**src/rtl/arb_pkg.sv**
```systemverilog
// Shared types and constants for the unified-memory port arbiter.
// The optional round-robin policy is enabled with ARB_ROUND_ROBIN_EN.
package arb_pkg;

  localparam int ARB_ADDR_W = 64;
  localparam int ARB_DATA_W = 64;

  typedef enum logic [1:0] {
    ARB_IDLE   = 2'd0,
    ARB_BUSY_I = 2'd1,
    ARB_BUSY_D = 2'd2
  } arb_state_t;

  localparam logic REQ_IF = 1'b0;
  localparam logic REQ_D  = 1'b1;

endpackage

```
**src/rtl/arb_select.sv**
```systemverilog
// Grant selection between fetch and data requesters.
// ARB_ROUND_ROBIN_EN selects alternating priority; otherwise data always wins.
module arb_select
  import arb_pkg::*;
(
  input  logic if_req,
  input  logic d_req,
`ifdef ARB_ROUND_ROBIN_EN
  input  logic last_grant,
`endif
  output logic grant_valid,
  output logic grant_id
);

  // Priority resolution; a tie is the only case where the policy matters
  always_comb begin
    grant_valid = if_req | d_req;
    grant_id    = REQ_D;
    if (d_req && !if_req) begin
      grant_id = REQ_D;
    end else if (if_req && !d_req) begin
      grant_id = REQ_IF;
    end else if (if_req && d_req) begin
`ifdef ARB_ROUND_ROBIN_EN
      grant_id = (last_grant == REQ_D) ? REQ_IF : REQ_D;
`else
      grant_id = REQ_D;
`endif
    end else begin
      grant_id = REQ_D;
    end
  end

endmodule

```
**src/rtl/mem_port_arbiter.sv**
```systemverilog
// Shares one single-ported memory between instruction fetch and load/store.
// Define ARB_ROUND_ROBIN_EN for alternating grants on simultaneous requests.
module mem_port_arbiter
  import arb_pkg::*;
#(
  parameter int ADDR_W = ARB_ADDR_W,
  parameter int DATA_W = ARB_DATA_W
) (
  input  logic              clock,
  input  logic              reset,
  input  logic              if_req,
  input  logic [ADDR_W-1:0] if_addr,
  output logic [DATA_W-1:0] if_rdata,
  output logic              if_ack,
  input  logic              d_req,
  input  logic              d_we,
  input  logic [ADDR_W-1:0] d_addr,
  input  logic [DATA_W-1:0] d_wdata,
  output logic [DATA_W-1:0] d_rdata,
  output logic              d_ack,
  output logic              mem_req,
  output logic              mem_we,
  output logic [ADDR_W-1:0] mem_addr,
  output logic [DATA_W-1:0] mem_wdata,
  input  logic [DATA_W-1:0] mem_rdata,
  input  logic              mem_ready,
  output logic              busy
);

  arb_state_t        state_r;
  arb_state_t        next_state_s;
  logic [ADDR_W-1:0] addr_r;
  logic [DATA_W-1:0] wdata_r;
  logic              we_r;
  logic [DATA_W-1:0] if_rdata_r;
  logic [DATA_W-1:0] d_rdata_r;
  logic              grant_valid_s;
  logic              grant_id_s;
  logic              grant_s;

`ifdef ARB_ROUND_ROBIN_EN
  logic              last_grant_r;

  // Remember who was served last so a tie goes to the other requester
  always_ff @(posedge clock or posedge reset) begin
    if (reset) begin
      last_grant_r <= REQ_D;
    end else if (grant_s) begin
      last_grant_r <= grant_id_s;
    end else begin
      last_grant_r <= last_grant_r;
    end
  end
`endif

  arb_select u_select (
    .if_req      (if_req),
    .d_req       (d_req),
`ifdef ARB_ROUND_ROBIN_EN
    .last_grant  (last_grant_r),
`endif
    .grant_valid (grant_valid_s),
    .grant_id    (grant_id_s)
  );

  // Grants are only taken in IDLE, giving one arbitration point per access
  assign grant_s = (state_r == ARB_IDLE) && grant_valid_s;

  // Next-state logic
  always_comb begin
    next_state_s = state_r;
    case (state_r)
      ARB_IDLE: begin
        if (grant_valid_s) begin
          next_state_s = (grant_id_s == REQ_D) ? ARB_BUSY_D : ARB_BUSY_I;
        end else begin
          next_state_s = ARB_IDLE;
        end
      end
      ARB_BUSY_I, ARB_BUSY_D: begin
        if (mem_ready) begin
          next_state_s = ARB_IDLE;
        end else begin
          next_state_s = state_r;
        end
      end
      default: next_state_s = ARB_IDLE;
    endcase
  end

  // State register
  always_ff @(posedge clock or posedge reset) begin
    if (reset) begin
      state_r <= ARB_IDLE;
    end else begin
      state_r <= next_state_s;
    end
  end

  // Capture the granted request so the memory sees stable values even if the requester misbehaves
  always_ff @(posedge clock or posedge reset) begin
    if (reset) begin
      addr_r  <= '0;
      wdata_r <= '0;
      we_r    <= 1'b0;
    end else if (grant_s) begin
      if (grant_id_s == REQ_D) begin
        addr_r  <= d_addr;
        wdata_r <= d_wdata;
        we_r    <= d_we;
      end else begin
        addr_r  <= if_addr;
        wdata_r <= '0;
        we_r    <= 1'b0;
      end
    end else begin
      addr_r  <= addr_r;
      wdata_r <= wdata_r;
      we_r    <= we_r;
    end
  end

  // Hold each requester's last read data between its own acks
  always_ff @(posedge clock or posedge reset) begin
    if (reset) begin
      if_rdata_r <= '0;
      d_rdata_r  <= '0;
    end else begin
      if_rdata_r <= if_ack ? mem_rdata : if_rdata_r;
      d_rdata_r  <= d_ack  ? mem_rdata : d_rdata_r;
    end
  end

  assign busy      = (state_r != ARB_IDLE);
  assign mem_req   = busy;
  assign mem_we    = busy & we_r;
  assign mem_addr  = addr_r;
  assign mem_wdata = wdata_r;
  assign if_ack    = (state_r == ARB_BUSY_I) & mem_ready;
  assign d_ack     = (state_r == ARB_BUSY_D) & mem_ready;
  assign if_rdata  = if_ack ? mem_rdata : if_rdata_r;
  assign d_rdata   = d_ack  ? mem_rdata : d_rdata_r;

endmodule
```
**config.mk**
```make
export PLATFORM = ihp-sg13g2
export DESIGN_NAME = mem_port_arbiter
export DESIGN_NICKNAME = d
export VERILOG_FILES = /design/src/rtl/arb_pkg.sv /design/src/rtl/arb_select.sv /design/src/rtl/mem_port_arbiter.sv
export SDC_FILE = /design/constraint.sdc
export NUM_CORES = 1
export LEC_CHECK = 0
export ABC_AREA = 0
export BUFFER_PORTS_ARGS = -buffer_cell sg13g2_buf_2
export CAP_MARGIN = 5
export CORE_ASPECT_RATIO = 1.1
export CORE_MARGIN = 25
export CORE_UTILIZATION = 26
export DETAILED_ROUTE_END_ITERATION = 10
export PLACE_DENSITY = 0.5
export SETUP_SLACK_MARGIN = 0.15
export SLEW_MARGIN = 5
export SYNTH_ARGS = -nofsm -noshare
export SYNTH_HDL_FRONTEND = slang
export SYNTH_SLANG_ARGS = --single-unit
export TNS_END_PERCENT = 10
```
**constraint.sdc**
```tcl
create_clock -name clock -period 13.6 [get_ports clock]
set_input_delay 2.04 -clock clock [delete_from_list [all_inputs] [get_ports clock]]
set_output_delay 2.04 -clock clock [all_outputs]
set_load 0.05 [all_outputs]
```
**ihp-sg13g2_excerpts/config.mk**
```make
# From ihp-sg13g2/config.mk (excerpt)
# A value set with ?= is a default, which the design's own settings replace.
export DONT_USE_CELLS += \
sg13g2_lgcp_1 \
sg13g2_sighold \
sg13g2_slgcp_1 \
sg13g2_dfrbp_2
export MIN_ROUTING_LAYER    ?= Metal2
export MAX_ROUTING_LAYER    ?= Metal5
```
**ihp-sg13g2_excerpts/tech.lef**
```lef
# From ihp-sg13g2/lef/sg13g2_tech.lef (excerpt)
LAYER Metal1
  TYPE ROUTING ;
  DIRECTION HORIZONTAL ;
  PITCH 0.42 ;
  WIDTH 0.16 ;
END Metal1
LAYER Metal2
  TYPE ROUTING ;
  DIRECTION VERTICAL ;
  PITCH 0.48 ;
  WIDTH 0.20 ;
END Metal2
LAYER Metal3
  TYPE ROUTING ;
  DIRECTION HORIZONTAL ;
  PITCH 0.42 ;
  WIDTH 0.20 ;
END Metal3
LAYER Metal4
  TYPE ROUTING ;
  DIRECTION VERTICAL ;
  PITCH 0.48 ;
  WIDTH 0.20 ;
END Metal4
LAYER Metal5
  TYPE ROUTING ;
  DIRECTION HORIZONTAL ;
  PITCH 0.42 ;
  WIDTH 0.20 ;
END Metal5
# From ihp-sg13g2/lef/sg13g2_stdcell.lef (excerpt)
SITE CoreSite
  CLASS CORE ;
  SIZE 0.48 BY 3.78 ;
END CoreSite
```
**ihp-sg13g2_excerpts/setRC.tcl**
```tcl
# From ihp-sg13g2/setRC.tcl (excerpt)
# kohm/um and pF/um, for estimates until the routed wires are extracted.
set_layer_rc -layer Metal2 -resistance 2.53519E-03 -capacitance 1.69121E-04
set_layer_rc -layer Metal3 -resistance 1.54329E-03 -capacitance 1.82832E-04
set_layer_rc -layer Metal4 -resistance 6.31424E-04 -capacitance 1.66454E-04
set_layer_rc -layer Metal5 -resistance 6.84051E-04 -capacitance 8.57431E-05
set_wire_rc -signal -resistance 2.07259E-03 -capacitance 1.73072E-04
set_wire_rc -clock -resistance 2.48603E-03 -capacitance 1.44812E-04
```
**ihp-sg13g2_excerpts/cells.lib**
```liberty
/* Excerpt of the cell library that the flow read, with its values unchanged. Cells: for some kinds
   of gate, the type with the most instances after synthesis of run 1. Some cells of the worst setup
   path after synthesis of run 1 are included. Some of that path's arcs have their delay table, with
   only the index points near the path's slews and loads. Of an arc's conditions, only those that
   set its delay on the path are kept. Other cells, attributes and tables are omitted. */
/* ihp-sg13g2/lib/sg13g2_stdcell_typ_1p20V_25C.lib */
library (sg13g2_stdcell_typ_1p20V_25C) {
  delay_model : table_lookup;
  capacitive_load_unit (1,pf);
  leakage_power_unit : "1pW";
  time_unit : "1ns";
  voltage_unit : "1V";
  input_threshold_pct_fall : 50;
  input_threshold_pct_rise : 50;
  nom_temperature : 25;
  nom_voltage : 1.2;
  output_threshold_pct_fall : 50;
  output_threshold_pct_rise : 50;
  slew_lower_threshold_pct_fall : 20;
  slew_lower_threshold_pct_rise : 20;
  slew_upper_threshold_pct_fall : 80;
  slew_upper_threshold_pct_rise : 80;
  operating_conditions (sg13g2_stdcell_typ_1p20V_25C) {
    process : 1;
    temperature : 25;
    voltage : 1.2;
  }
  lu_table_template (TIMING_DELAY_7x7ds1) {
    variable_1 : input_net_transition;
    variable_2 : total_output_net_capacitance;
  }
  cell (sg13g2_buf_1) {
    area : 7.2576;
    pin (X) {
      direction : "output";
      function : "A";
      max_capacitance : 0.3;
      timing () {
        related_pin : "A";
        timing_sense : positive_unate;
        timing_type : combinational;
        cell_rise (TIMING_DELAY_7x7ds1) {
          index_1 ("0.0186, 0.0966");
          index_2 ("0.001, 0.0234");
          values ( \
            "0.0497009, 0.115315", \
            "0.0829743, 0.149228" \
          );
        }
      }
    }
    pin (A) {
      direction : "input";
      capacitance : 0.00226339;
    }
  }
  cell (sg13g2_buf_4) {
    area : 14.5152;
    pin (X) {
      direction : "output";
      function : "A";
      max_capacitance : 1.2;
      timing () {
        related_pin : "A";
        timing_sense : positive_unate;
        timing_type : combinational;
        cell_rise (TIMING_DELAY_7x7ds1) {
          index_1 ("0.0186, 0.0966");
          index_2 ("0.001, 0.0936");
          values ( \
            "0.0708627, 0.146472", \
            "0.112562, 0.189354" \
          );
        }
      }
    }
    pin (A) {
      direction : "input";
      capacitance : 0.00370215;
    }
  }
  cell (sg13g2_dfrbpq_1) {
    area : 48.9888;
    cell_leakage_power : 510.516;
    pin (Q) {
      direction : "output";
      function : "IQ";
      max_capacitance : 0.3;
    }
    pin (CLK) {
      direction : "input";
      capacitance : 0.00276968;
    }
    pin (D) {
      direction : "input";
      capacitance : 0.00141962;
    }
    pin (RESET_B) {
      direction : "input";
      capacitance : 0.00508666;
    }
    ff (IQ,IQN) {
      clear : "RESET_B'";
      clocked_on : "CLK";
      next_state : "D";
    }
  }
  cell (sg13g2_inv_1) {
    area : 5.4432;
    cell_leakage_power : 63.0032;
    pin (Y) {
      direction : "output";
      function : "!(A)";
      max_capacitance : 0.3;
    }
    pin (A) {
      direction : "input";
      capacitance : 0.00286745;
    }
  }
  cell (sg13g2_mux2_1) {
    area : 18.144;
    cell_leakage_power : 246.339;
    pin (X) {
      direction : "output";
      function : "(!S*A0)+(S*A1)";
      max_capacitance : 0.3;
      timing () {
        related_pin : "S";
        timing_sense : negative_unate;
        timing_type : combinational;
        when : "(A0 * !A1)";
        cell_fall (TIMING_DELAY_7x7ds1) {
          index_1 ("0.0186, 0.0966");
          index_2 ("0.039, 0.0648, 0.108");
          values ( \
            "0.240811, 0.299048, 0.395457", \
            "0.274246, 0.332492, 0.428918" \
          );
        }
      }
    }
    pin (A0) {
      direction : "input";
      capacitance : 0.00278055;
    }
    pin (A1) {
      direction : "input";
      capacitance : 0.00288461;
    }
    pin (S) {
      direction : "input";
      capacitance : 0.00505031;
    }
  }
  cell (sg13g2_nand3b_1) {
    area : 12.7008;
    pin (Y) {
      direction : "output";
      function : "!(!A_N*B*C)";
      max_capacitance : 0.3;
      timing () {
        related_pin : "C";
        timing_sense : negative_unate;
        timing_type : combinational;
        cell_rise (TIMING_DELAY_7x7ds1) {
          index_1 ("0.0186, 0.0966, 0.174");
          index_2 ("0.001, 0.0234, 0.039");
          values ( \
            "0.0315096, 0.0961214, 0.139659", \
            "0.0621269, 0.139847, 0.18431", \
            "0.0798479, 0.175476, 0.224255" \
          );
        }
      }
    }
    pin (A_N) {
      direction : "input";
      capacitance : 0.00222256;
    }
    pin (B) {
      direction : "input";
      capacitance : 0.00297309;
    }
    pin (C) {
      direction : "input";
      capacitance : 0.00298984;
    }
  }
}
```
==> After elaboration in Yosys (flattened, before gate mapping) <==
Cells that the tools add are included.
{ "word_totals": {"output_inout_bits": 261, "regBits": 259, "word_cells": 32} }
{ "op_classes": {"n_mux": 11, "reduce_logical": 8, "n_eq_ne": 3, "n_bitwise": 4} }
{ "ops": {"columns": ["cell", "count"], "rows": [
  ["$mux 64", 4],
  ["$mux 2", 3],
  ["$pmux 2 s2", 1],
  ["$and 1x1->1", 3],
  ["$logic_and 1x1->1", 3],
  ["$mux 1", 3],
  ["$eq 2x1->1 const B", 1],
  ["$eq 2x2->1 const B", 1],
  ["$logic_not 1->1", 2],
  ["$logic_not 2->1", 1],
  ["$ne 2x2->1 const B", 1],
  ["$reduce_bool 2->1", 1],
  ["$reduce_or 2->1", 1],
  ["$or 1x1->1", 1]
]} }

==> Depth between registers and ports, before layout <==
Gate-level depths: netlist of run 1.
{ "logic_depth": {"depth_word": 7, "ltp_mapped": 7, "ltp_nobuf": 3} }

==> Hierarchy <==
From an unflattened synthesis of run 1, not the netlist that was laid out.
{ "hier_totals": {"cells_unflattened": 710, "hier_area_um2": 20226.9} }
{ "by_module_without_submodules": {"columns": ["mod", "cells_per_inst", "area_per_inst_um2", "n_inst", "seq_area_each_um2"], "rows": [
  ["mem_port_arbiter", 708, 20208.7, 1, 12688.1],
  ["arb_select", 2, 18.1, 1, 0.0]
]} }

==> Worst setup path before layout of run 1 <==
OpenSTA, ideal clock, no wires.
{ "synth_path": {"kind": "input -> output", "from": "in mem_ready", "to": "out d_rdata[14]", "t_arrival_ns": 2.683, "setup_slack_ns": 8.877, "path_stages": 5, "t_required_ns": 11.560, "path_cell_list": "nand3b_1 buf_1 buf_4 buf_4 mux2_1"} }
{ "synth_via": {"elab_chain_len": 2} }
{ "synth_rtl": {"columns": ["element", "line_no", "source"], "rows": [
  ["from (decl)", "mem_port_arbiter.sv:26", "input logic mem_ready,"],
  ["$and 1x1->1", "mem_port_arbiter.sv:140", "assign d_ack = (state_r == ARB_BUSY_D) & mem_ready;"],
  ["$mux 64", "mem_port_arbiter.sv:142", "assign d_rdata = d_ack ? mem_rdata : d_rdata_r;"],
  ["to (decl)", "mem_port_arbiter.sv:19", "output logic [DATA_W-1:0] d_rdata,"]
]} }
No other way between the ends.

==> Final worst setup path of run 1 <==
{ "layout_path": {"from": "in mem_ready", "to": "out d_rdata[43]"} }
Same word-level chain as after synthesis.

==> The excerpt's cells in the synthesized netlist of run 1 <==
{ "synth_cells_by_type": {"columns": ["lib_cell", "count", "total_area_um2"], "rows": [
  ["dfrbpq_1", 259, 12688.1],
  ["mux2_1", 257, 4663.0],
  ["inv_1", 69, 375.6],
  ["buf_4", 19, 275.8],
  ["buf_1", 12, 87.1],
  ["nand3b_1", 2, 25.4],
  ["other types (10)", 162, 1660.2],
  ["total", 780, 19775.1]
]} }

==> Slew, load and delay along the worst setup path after synthesis of run 1 <==
OpenSTA, ideal clock, no wires.
{ "synth_launch": {"kind": "input -> output", "port_arrival_ns": 2.0400} }
{ "synth_path_arcs": {"columns": ["lib_cell", "arc", "edge_in_out", "input_transition_ns", "load_cap_pF", "arc_delay_ns", "t_out_ns"], "rows": [
  ["nand3b_1", "C to Y", "fall to rise", 0.0000, 0.0023, 0.0278, 2.0678],
  ["buf_1", "A to X", "rise to rise", 0.0370, 0.0065, 0.0738, 2.1415],
  ["buf_4", "A to X", "rise to rise", 0.0374, 0.0448, 0.1168, 2.2583],
  ["buf_4", "A to X", "rise to rise", 0.0612, 0.0510, 0.1348, 2.3930],
  ["mux2_1", "S to X", "rise to fall", 0.0676, 0.0514, 0.2899, 2.6829]
]} }
{ "synth_capture": {"t_arrival_ns": 2.6829, "t_required_ns": 11.5600, "setup_slack_ns": 8.8771} }

==> impl_results.md, run 1 <==
- Global-route wire length before repair: 79,600 um
- Power per Cell Area: 131 mW/mm2
- Unrepaired setup endpoints after global routing: no
- Post-synthesis sequential area ratio: 64.2%
- Layout cell share with drive strength beyond 1: 40.7%
- H-Tree Depth: 3
- Wire per inst: 40.8 um
- Area of the mapped netlist: 0.0198 mm2
- Via count: 8,182
- CTS Buf Count: 42
- Clock Tree Root: buf_16
- Startpoint types: primary input
- Fin. Hold Viols: 0
- Syn_area_per_cell: 25.4 um2
- Leakage: 3.24 uW
- Worst endpoint required time: 11,560 ps
- Max IR drop VDD: 1.13 mV
- Maxcap violations: 0
- Slew Limit Fails: 0
- XOR/XNOR Fraction of Synth Area: 0%
- Commonest non-fill, non-tap cell in the layout: buf_2
- Detailed placement HPWL: 48,200 um
- Largest net degree at the start of global routing: 9
- Antenna diode count: 0
- Io pins: 523
- Post-Synthesis Cells: 780
- Fin crit share: 42.4%
- Worst-Skew Late Latency: 270 ps
- Drt first-iter violations: 434
- Min Hold Slack: 293 ps
- Metal4 WL: 461 um
- Gpl congestion: 0.612
- Total global-route track usage: 6.85%
- Vias/cell: 5.80
- Nets: 1,666
- Yosys reg bits: 259
- Clock-pin slew on the worst setup and hold paths: 20 ps
- Die area: 0.106 mm2
- Compound-cell area share of the yosys netlist: 3.03%
- Final Util: 35.6%
- CTS tree: built
- Post-layout minimum cycle time: 5770 ps
- Total Wirelength: 57,600 um
- Post-CTS Setup Inserts: 0
- Max-fanout violation count: 0
- CP endpoint kind: primary output
- Wire length on Metal2: 32,400 um
- Worst slew pin tran: 370 ps
- Filler cell count: 4,733
- Vias in the first global route: 9,169
- Simple-Gate Fraction of Synth Area: 3.49%
- Die W: 313 um
- Worst hold path class: register to register
- I/O Buffers: 522
- Synth cell types: 16
- TritonRoute pass-1 iters: 4
- Status: completed
- Core area: 0.0753 mm2
- DIE HEIGHT: 339 um
- Num rows: 76
- Clock sink count: 259
- Hold_buf cts: 0
- Mux cell area share after synthesis: 23.6%
- GRT overflow: 0
- Worst Clk Skew: 9.31 ps
- Post-CTS Resized: 0
- Main combinational cell family by area after synthesis: multiplexers
- WS Path Type: primary input to primary output
- Setup TNS: 0 ps
- Routed Antenna Nets: 0
- Synthesis Warnings: 1
- Initial Util: 26.3%
- DRC violations left: 0
- Crit path max fanout: 8
- Routed wl Metal3: 24,800 um
- Syn nets: 1,042
- Slew headroom: 85.2%
- Final setup viols: 0
- Tap Count: 0
- Commonest cells after routing, fill and taps aside: buf_2 (522), dfrbpq_1 (259), mux2_1 (257)
- Syn-to-layout area delta: 35.7%
- Max Freq: 0.173 GHz
- Arrival @ worst endpoint: 3730 ps
- Antenna violations before repair: 0
- Bufs on Longest Clock Path: 3
synth_stat cells, drive strengths merged:
cell / n / area (um2)
buf: 54 / 760
o21ai: 65 / 590
dfrbpq: 259 / 12700
nand3: 65 / 590
nand2b: 3 / 32.7
nor2b: 1 / 9.07
inv: 69 / 376
mux2: 257 / 4660
nand3b: 2 / 25.4
a21oi: 1 / 9.07
nor2: 4 / 32.7
per-stage QoR:
stage	worst slack (ps)	cells	total power [uW]	area, um2
after detailed placement	7800	1360	2740	24600
after global routing	7660	1410	3620	26800
after CTS	7800	1410	3530	26800
after global placement	7840	1360	2740	24600
final	7830	1410	3500	26800
after floorplan	6980	780	2360	19800
worst max-delay path, stage by stage:
cell and delay (ps):
buf_2 100, nand3b_1 80, buf_1 220, buf_1 230, buf_1 220, buf_1 240
buf_1 230, mux2_1 220, buf_2 150
per-layer routing:
metal   up-vias  share of wire, %  global-route usage, %
Metal1     4147                 -                      -
Metal2     3966                56                   17.4
Metal4        0              0.80                      0
Metal3       69                43                   10.6
Metal5        -                 0                      0
layout make-up:
cell class              count  area (um2)  share of cell area [%]
repair buffers            634        5550                    20.7
flip-flops and latches    259       12700                    47.3
clock buffers              50        2270                    8.45
multi-input cells         398        5950                    22.2
inverters                  69         376                    1.40
flip-flops by register name, indices dropped and copies added (netlist names):
name and flops:
d_rdata_r 64, if_rdata_r 64, mem_addr 64, mem_wdata 64, state_r 2, we_r 1
path summary, 6_finish.rpt:
| path | end | from | depth (start not counted) | slack (ps) |
|---|---|---|---|---|
| worst min-delay path | mem_wdata[13] | mem_wdata[13] | 2 | 290 |
| min in group asynchronous | d_rdata_r[4] | reset | 2 | 2120 |
| worst max register to register | mem_wdata[26] | state_r[1] | 11 | 11120 |
| max in group asynchronous | mem_addr[17] | reset | 9 | 9980 |
| worst max-delay path | d_rdata[43] | mem_ready | 9 | 7830 |
| worst min register to register | mem_wdata[13] | mem_wdata[13] | 2 | 290 |
logic make-up (layout without fill, tap and decap cells):
group	after synthesis	after routing
buffers and inverters	123	753
AO/OA/AOI/OAI	66	66
multiplexers	257	257
AND/OR/NAND/NOR	75	75
flip-flops	259	259
power breakdown:
| group | switching (uW) | internal [uW] | total [uW] |
|---|---|---|---|
| clock network | 247 | 534 | 784 |
| registers | 73.0 | 1460 | 1530 |
| logic | 823 | 366 | 1190 |
| total | 1140 | 2360 | 3500 |
No activity file was read; power rests on OpenSTA's default activity.
==> run 2: changes to the inputs <==
--- a/config.mk
+++ b/config.mk
@@ -12,7 +12,7 @@
 export CORE_MARGIN = 25
 export CORE_UTILIZATION = 26
 export DETAILED_ROUTE_END_ITERATION = 10
-export PLACE_DENSITY = 0.5
+export PLACE_DENSITY = 0.51
 export SETUP_SLACK_MARGIN = 0.15
 export SLEW_MARGIN = 5
 export SYNTH_ARGS = -nofsm -noshare
==> constraint.sdc (replaced) <==
create_clock -name clock -period 5 [get_ports clock]
set_input_delay 0.75 -clock clock [delete_from_list [all_inputs] [get_ports clock]]
set_output_delay 0.75 -clock clock [all_outputs]
set_load 0.05 [all_outputs]
==> impl_results.md, run 2 (same netlist as run 1, synthesis figures left out) <==
- Slowest-stage cell, CP: nand3b_1
- Nets: 1,661 (-0.30%)
- Bufs on Longest Clock Path: 3 (unchanged)
- CTS Buf Count: 42 (unchanged)
- Max IR drop VDD: 8.24 mV (+630%)
- Total global-route track usage: 7.07% (+0.22 points)
- Post-CTS Setup Inserts: 0 (unchanged)
- WP buf/inv: 5 (-2)
- Drt first-iter violations: 296 (-32%)
- Power per Cell Area: 355 mW/mm2 (+170%)
- Die area: 0.106 mm2 (unchanged)
- Worst hold path class: register to register
- Clock Tree Root: buf_16
- Die W: 313 um (unchanged)
- Clock-pin slew on the worst setup and hold paths: 20 ps (about the same)
- DIE HEIGHT: 339 um (unchanged)
- Unrepaired setup endpoints after global routing: no
- Initial Util: 26.3% (unchanged)
- Clock sink count: 259 (unchanged)
- Crit path max fanout: 8 (unchanged)
- Syn-to-layout area delta: 35.5%
- Worst slew pin tran: 506 ps (+136 ps)
- Detailed placement HPWL: 50,200 um (+4.2%)
- Commonest cells after routing, fill and taps aside: buf_2 (522), dfrbpq_1 (259), mux2_1 (257)
- Vias/cell: 5.82 (+0.26%)
- Worst path cell trace: buf_2 > nand3b_1 > buf_1 > buf_1 > buf_1 > mux2_1 > buf_2
- Reg2Reg Setup Slack: 2780 ps (-8340 ps)
- Gpl congestion: 0.611 (-0.13%)
- Vias in the first global route: 9,094 (-0.82%)
- Cell family with most CP delay: buffers and inverters
- I/O Buffers: 522 (unchanged)
- Arrival @ worst endpoint: 2270 ps (-1460 ps)
- CTS tree: built
- Final Util: 35.6% (-0.046 points)
- Largest net degree at the start of global routing: 9 (unchanged)
- Setup TNS: 0 ps (unchanged)
- Slew Limit Fails: 0 (unchanged)
- Core area: 0.0753 mm2 (unchanged)
- Tap Count: 0 (unchanged)
- Status: completed
- Post-layout minimum cycle time: 3020 ps
- CP dominant cell by count: buf_1
- CP max stage delay: 390 ps (+150 ps)
- Post-CTS Resized: 0 (unchanged)
- Hold_buf cts: 0 (unchanged)
- TritonRoute pass-1 iters: 6 (+2)
- Global-route wire length before repair: 81,200 um (+2.1%)
- Maxcap violations: 0 (unchanged)
- Commonest non-fill, non-tap cell in the layout: buf_2
- Antenna diode count: 0 (unchanged)
- Io pins: 523 (unchanged)
- Fin crit share: 60.5%
- Antenna violations before repair: 0 (unchanged)
- Leakage: 3.24 uW (about the same)
- CP endpoint kind: primary output
- WS Path Type: primary input to primary output
- Via count: 8,174 (-0.098%)
- Worst Clk Skew: 7.78 ps (-1.53 ps)
- DRC violations left: 0 (unchanged)
- Final setup viols: 0 (unchanged)
- Layout cell share with drive strength beyond 1: 40.9% (+0.22 points)
- Num rows: 76 (unchanged)
- Slew headroom: 79.8% (-5.4 points)
- H-Tree Depth: 3 (unchanged)
- GRT overflow: 0 (unchanged)
- Wire per inst: 42.5 um (+4.1%)
- Max Freq: 0.331 GHz
- Routed Antenna Nets: 0 (unchanged)
- Worst-Skew Late Latency: 270 ps (about the same)
- Fin. Hold Viols: 0 (unchanged)
- Startpoint types: primary input
- Worst endpoint required time: 4250 ps (-7310 ps)
- Total Wirelength: 59,700 um (+3.7%)
- Max-fanout violation count: 0 (unchanged)
## run 2: worst paths after layout
path                                    start  cells after the start             to
max in group asynchronous               reset                      7  mem_wdata[50]
min in group asynchronous               reset                      2  d_rdata_r[38]
worst min register to register  mem_wdata[14]                      2  mem_wdata[14]
worst max register to register     state_r[0]                      7   mem_addr[31]
worst min-delay path            mem_wdata[14]                      2  mem_wdata[14]
worst max-delay path                mem_ready                      7    d_rdata[30]
## run 2: per-layer routing
layer | GRT usage, % | up-vias | wire, um | part of all wire [%]
Metal1 | - | 4146 | - | -
Metal2 | 18.6 | 3987 | 34700 | 58
Metal3 | 10.5 | 41 | 24600 | 41
Metal4 | 0 | 0 | 468 | 0.78
Metal5 | 0 | - | 0 | 0
## run 2: through the flow
stage / cells / hold WS, ps / instance area, um2 / power, uW / setup WS, ps
after floorplan: 780 / 279 / 19800 / 6390 / 1830
after global placement: 1355 / 287 / 24500 / 7450 / 2000
after detailed placement: 1355 / 289 / 24500 / 7450 / 1950
after CTS: 1405 / 298 / 26800 / 9590 / 1950
after global routing: 1405 / 307 / 26800 / 9840 / 1840
final: 1405 / 292 / 26800 / 9520 / 1980
## run 2: cell type report
class | instances | area (um2)
multi-input cells | 398 | 5950
fillers | 4725 | 48500
flip-flops and latches | 259 | 12700
clock buffers | 50 | 2270
repair buffers | 629 | 5510
inverters | 69 | 377
## run 2: worst register-to-register path, delay by kind of cell, from the launching register on
family | cells | stage delay [ps]
buf+inv | 4 | 980
simple gates | 2 | 690
flops | 1 | 220
mux | 1 | 200
## run 2: where the power goes
part	switching, uW	internal (uW)	total (uW)
sequential	194	3960	4150
combinational	2250	995	3240
clock	673	1450	2130
total	3110	6410	9520
==> run 3: changes to the inputs <==
--- a/config.mk
+++ b/config.mk
@@ -12,7 +12,7 @@
 export CORE_MARGIN = 25
 export CORE_UTILIZATION = 26
 export DETAILED_ROUTE_END_ITERATION = 10
-export PLACE_DENSITY = 0.51
+export PLACE_DENSITY = 0.5
 export SETUP_SLACK_MARGIN = 0.15
 export SLEW_MARGIN = 5
 export SYNTH_ARGS = -nofsm -noshare
==> constraint.sdc (replaced) <==
create_clock -name clock -period 3 [get_ports clock]
set_input_delay 0.45 -clock clock [delete_from_list [all_inputs] [get_ports clock]]
set_output_delay 0.45 -clock clock [all_outputs]
set_load 0.05 [all_outputs]
==> impl_results.md, run 3 (same netlist as run 1, synthesis figures left out) <==
- Status: completed
- WP buf/inv: 4 (-1)
- Worst-Skew Late Latency: 270 ps (about the same)
- Commonest non-fill, non-tap cell in the layout: buf_2
- Drt first-iter violations: 425 (+44%)
- Routed Antenna Nets: 0 (unchanged)
- Post-CTS Resized: 0 (unchanged)
- Tap Count: 0 (unchanged)
- CP endpoint kind: primary output
- Antenna violations before repair: 0 (unchanged)
- Largest net degree at the start of global routing: 9 (unchanged)
- Placed cells: 1,367 (+0.89%)
- Wire per inst: 40.8 um (-4.1%)
- Nets: 1,673 (+0.72%)
- Reg-to-reg endpoint: mem_wdata[47]
- CP dominant cell by count: buf_1
- Setup TNS: 0 ps (unchanged)
- Die W: 313 um (unchanged)
- Gpl congestion: 0.608 (-0.51%)
- Commonest cells after routing, fill and taps aside: buf_2 (526), dfrbpq_1 (259), mux2_1 (257)
- DIE HEIGHT: 339 um (unchanged)
- Vias/cell: 5.74 (-1.3%)
- CTS tree: built
- DRC violations left: 0 (unchanged)
- Antenna diode count: 0 (unchanged)
- Fin crit share: 71.5%
- Wire length on Metal2: 33,300 um (-4.2%)
- CTS Buf Count: 42 (unchanged)
- Hold Path End: mem_wdata[20]
- Worst hold path class: register to register
- Worst hold path depth: 2 (unchanged)
- Worst min-delay path startpoint: mem_wdata[20]
- Worst slew pin tran: 390 ps (-116 ps)
- Sw frac: 32.7% (about the same)
- Clock share of power: 22.4% (about the same)
- Total global-route track usage: 6.89% (-0.17 points)
- Die area: 0.106 mm2 (unchanged)
- Combinational Power Share: 34.0% (about the same)
- Maxcap violations: 0 (unchanged)
- Slew Limit Fails: 0 (unchanged)
- Final setup viols: 0 (unchanged)
- Bufs on Longest Clock Path: 3 (unchanged)
- Filler cell count: 4,675 (-1.1%)
- CP Launch Point: state_r[1]
- Hold_buf cts: 0 (unchanged)
- Max Freq: 0.466 GHz
- Clock-pin slew on the worst setup and hold paths: 20 ps (about the same)
- Total Wirelength: 57,800 um (-3.3%)
- GRT overflow: 0 (unchanged)
- Leakage: 3.24 uW (+0.21%)
- Metal4 WL: 651 um (+39%)
- Sequential power share: 43.6% (about the same)
- Min Hold Slack: 293 ps (+1.25 ps)
- Worst path cell trace: nand3b_1 > buf_1 > buf_1 > buf_1 > mux2_1 > buf_2
- Max-fanout violation count: 0 (unchanged)
- Num rows: 76 (unchanged)
- WS Path Type: register to primary output
- Power per Cell Area: 590 mW/mm2 (+66%)
- Slowest-stage cell, CP: dfrbpq_1
- Vias in the first global route: 9,023 (-0.78%)
- Non-Filler Instances: 1,417 (+0.85%)
- Worst Reg2Reg Path Length in Cells: 7 (unchanged)
- Routed wl Metal3: 23,900 um (-2.8%)
- Syn-to-layout area delta: 36.0%
- Detailed placement HPWL: 48,400 um (-3.6%)
- Max IR drop VDD: 5.41 mV (-34%)
- TritonRoute pass-1 iters: 4 (-2)
- Internal power: 10,700 uW (+67%)
- Clock sink count: 259 (unchanged)
- Reg2Reg Setup Slack: 1220 ps (-1560 ps)
- Power, Total: 15,900 uW (+67%)
- Layout cell share with drive strength beyond 1: 40.9% (-0.064 points)
- Core area: 0.0753 mm2 (unchanged)
- Crit path max fanout: 8 (unchanged)
- Unrepaired setup endpoints after global routing: no
- I/O Buffers: 522 (unchanged)
- Initial Util: 26.3% (unchanged)
- Slew headroom: 84.5% (+4.6 points)
- Worst endpoint required time: 2550 ps (-1700 ps)
- Fin. Hold Viols: 0 (unchanged)
- Post-CTS Setup Inserts: 0 (unchanged)
- NetSw: 5190 uW (+67%)
- Arrival @ worst endpoint: 1690 ps (-580 ps)
- H-Tree Depth: 3 (unchanged)
- Io pins: 523 (unchanged)
- Post-layout minimum cycle time: 2140 ps
- Via count: 8,135 (-0.48%)
- Worst Clk Skew: 4.78 ps (-3.00 ps)
- Cell family with most CP delay: buffers and inverters
- Clock Tree Root: buf_16
- Final Util: 35.7% (+0.13 points)
- Reg2reg start: state_r[0]
- Global-route wire length before repair: 79,500 um (-2.1%)
- Startpoint types: register
- CP max stage delay: 280 ps (-110 ps)
## run 3: cell types whose count changed in the layout (fill, tap and decap cells not counted), sizes merged
cell and change:
buf +12
## run 3: metrics by stage
step	setup WS [ps]	cell area [um2]
3_5_place_dp	863	24600
3_3_place_gp	903	24600
4_1_cts	794	26900
6_report	856	26900
5_1_grt	690	26900
2_1_floorplan	1210	19800
## run 3: area by class of cell
class                   count  area, um2  area share (%)
repair buffers            641       5610            20.8
flip-flops and latches    259      12700            47.2
multi-input cells         398       5950            22.1
inverters                  69        381            1.42
clock buffers              50       2270            8.43
## run 3: worst max-delay path by stage
stage	endpoint	slack, ps	cells past startpoint
global route	if_rdata[34]	690	6
floorplan	d_rdata_r[0]	1210	1
finish	if_rdata[34]	860	6
global placement	d_rdata[19]	900	7
CTS	if_rdata[34]	790	6
detailed placement	d_rdata[19]	860	7
## run 3: per-layer routing
metal	track usage, %	vias up	share of wire [%]
Metal1	-	4167	-
Metal2	18.1	3906	58
Metal3	10.2	62	41
Metal4	0.0516	0	1.1
Metal5	0	-	0
## run 3: power by group through the flow
stage	clock network, uW	logic, uW	registers [uW]
after floorplan	0	2780	7840
after global placement	0	5470	6960
after detailed placement	0	5450	6960
after CTS	3590	5450	6950
after global routing	3730	5670	7030
final	3550	5400	6930
## run 3: worst min-delay path: stages, from the launching register on
cell and delay, ps:
dfrbpq_1 170, inv_1 30, o21ai_1 50
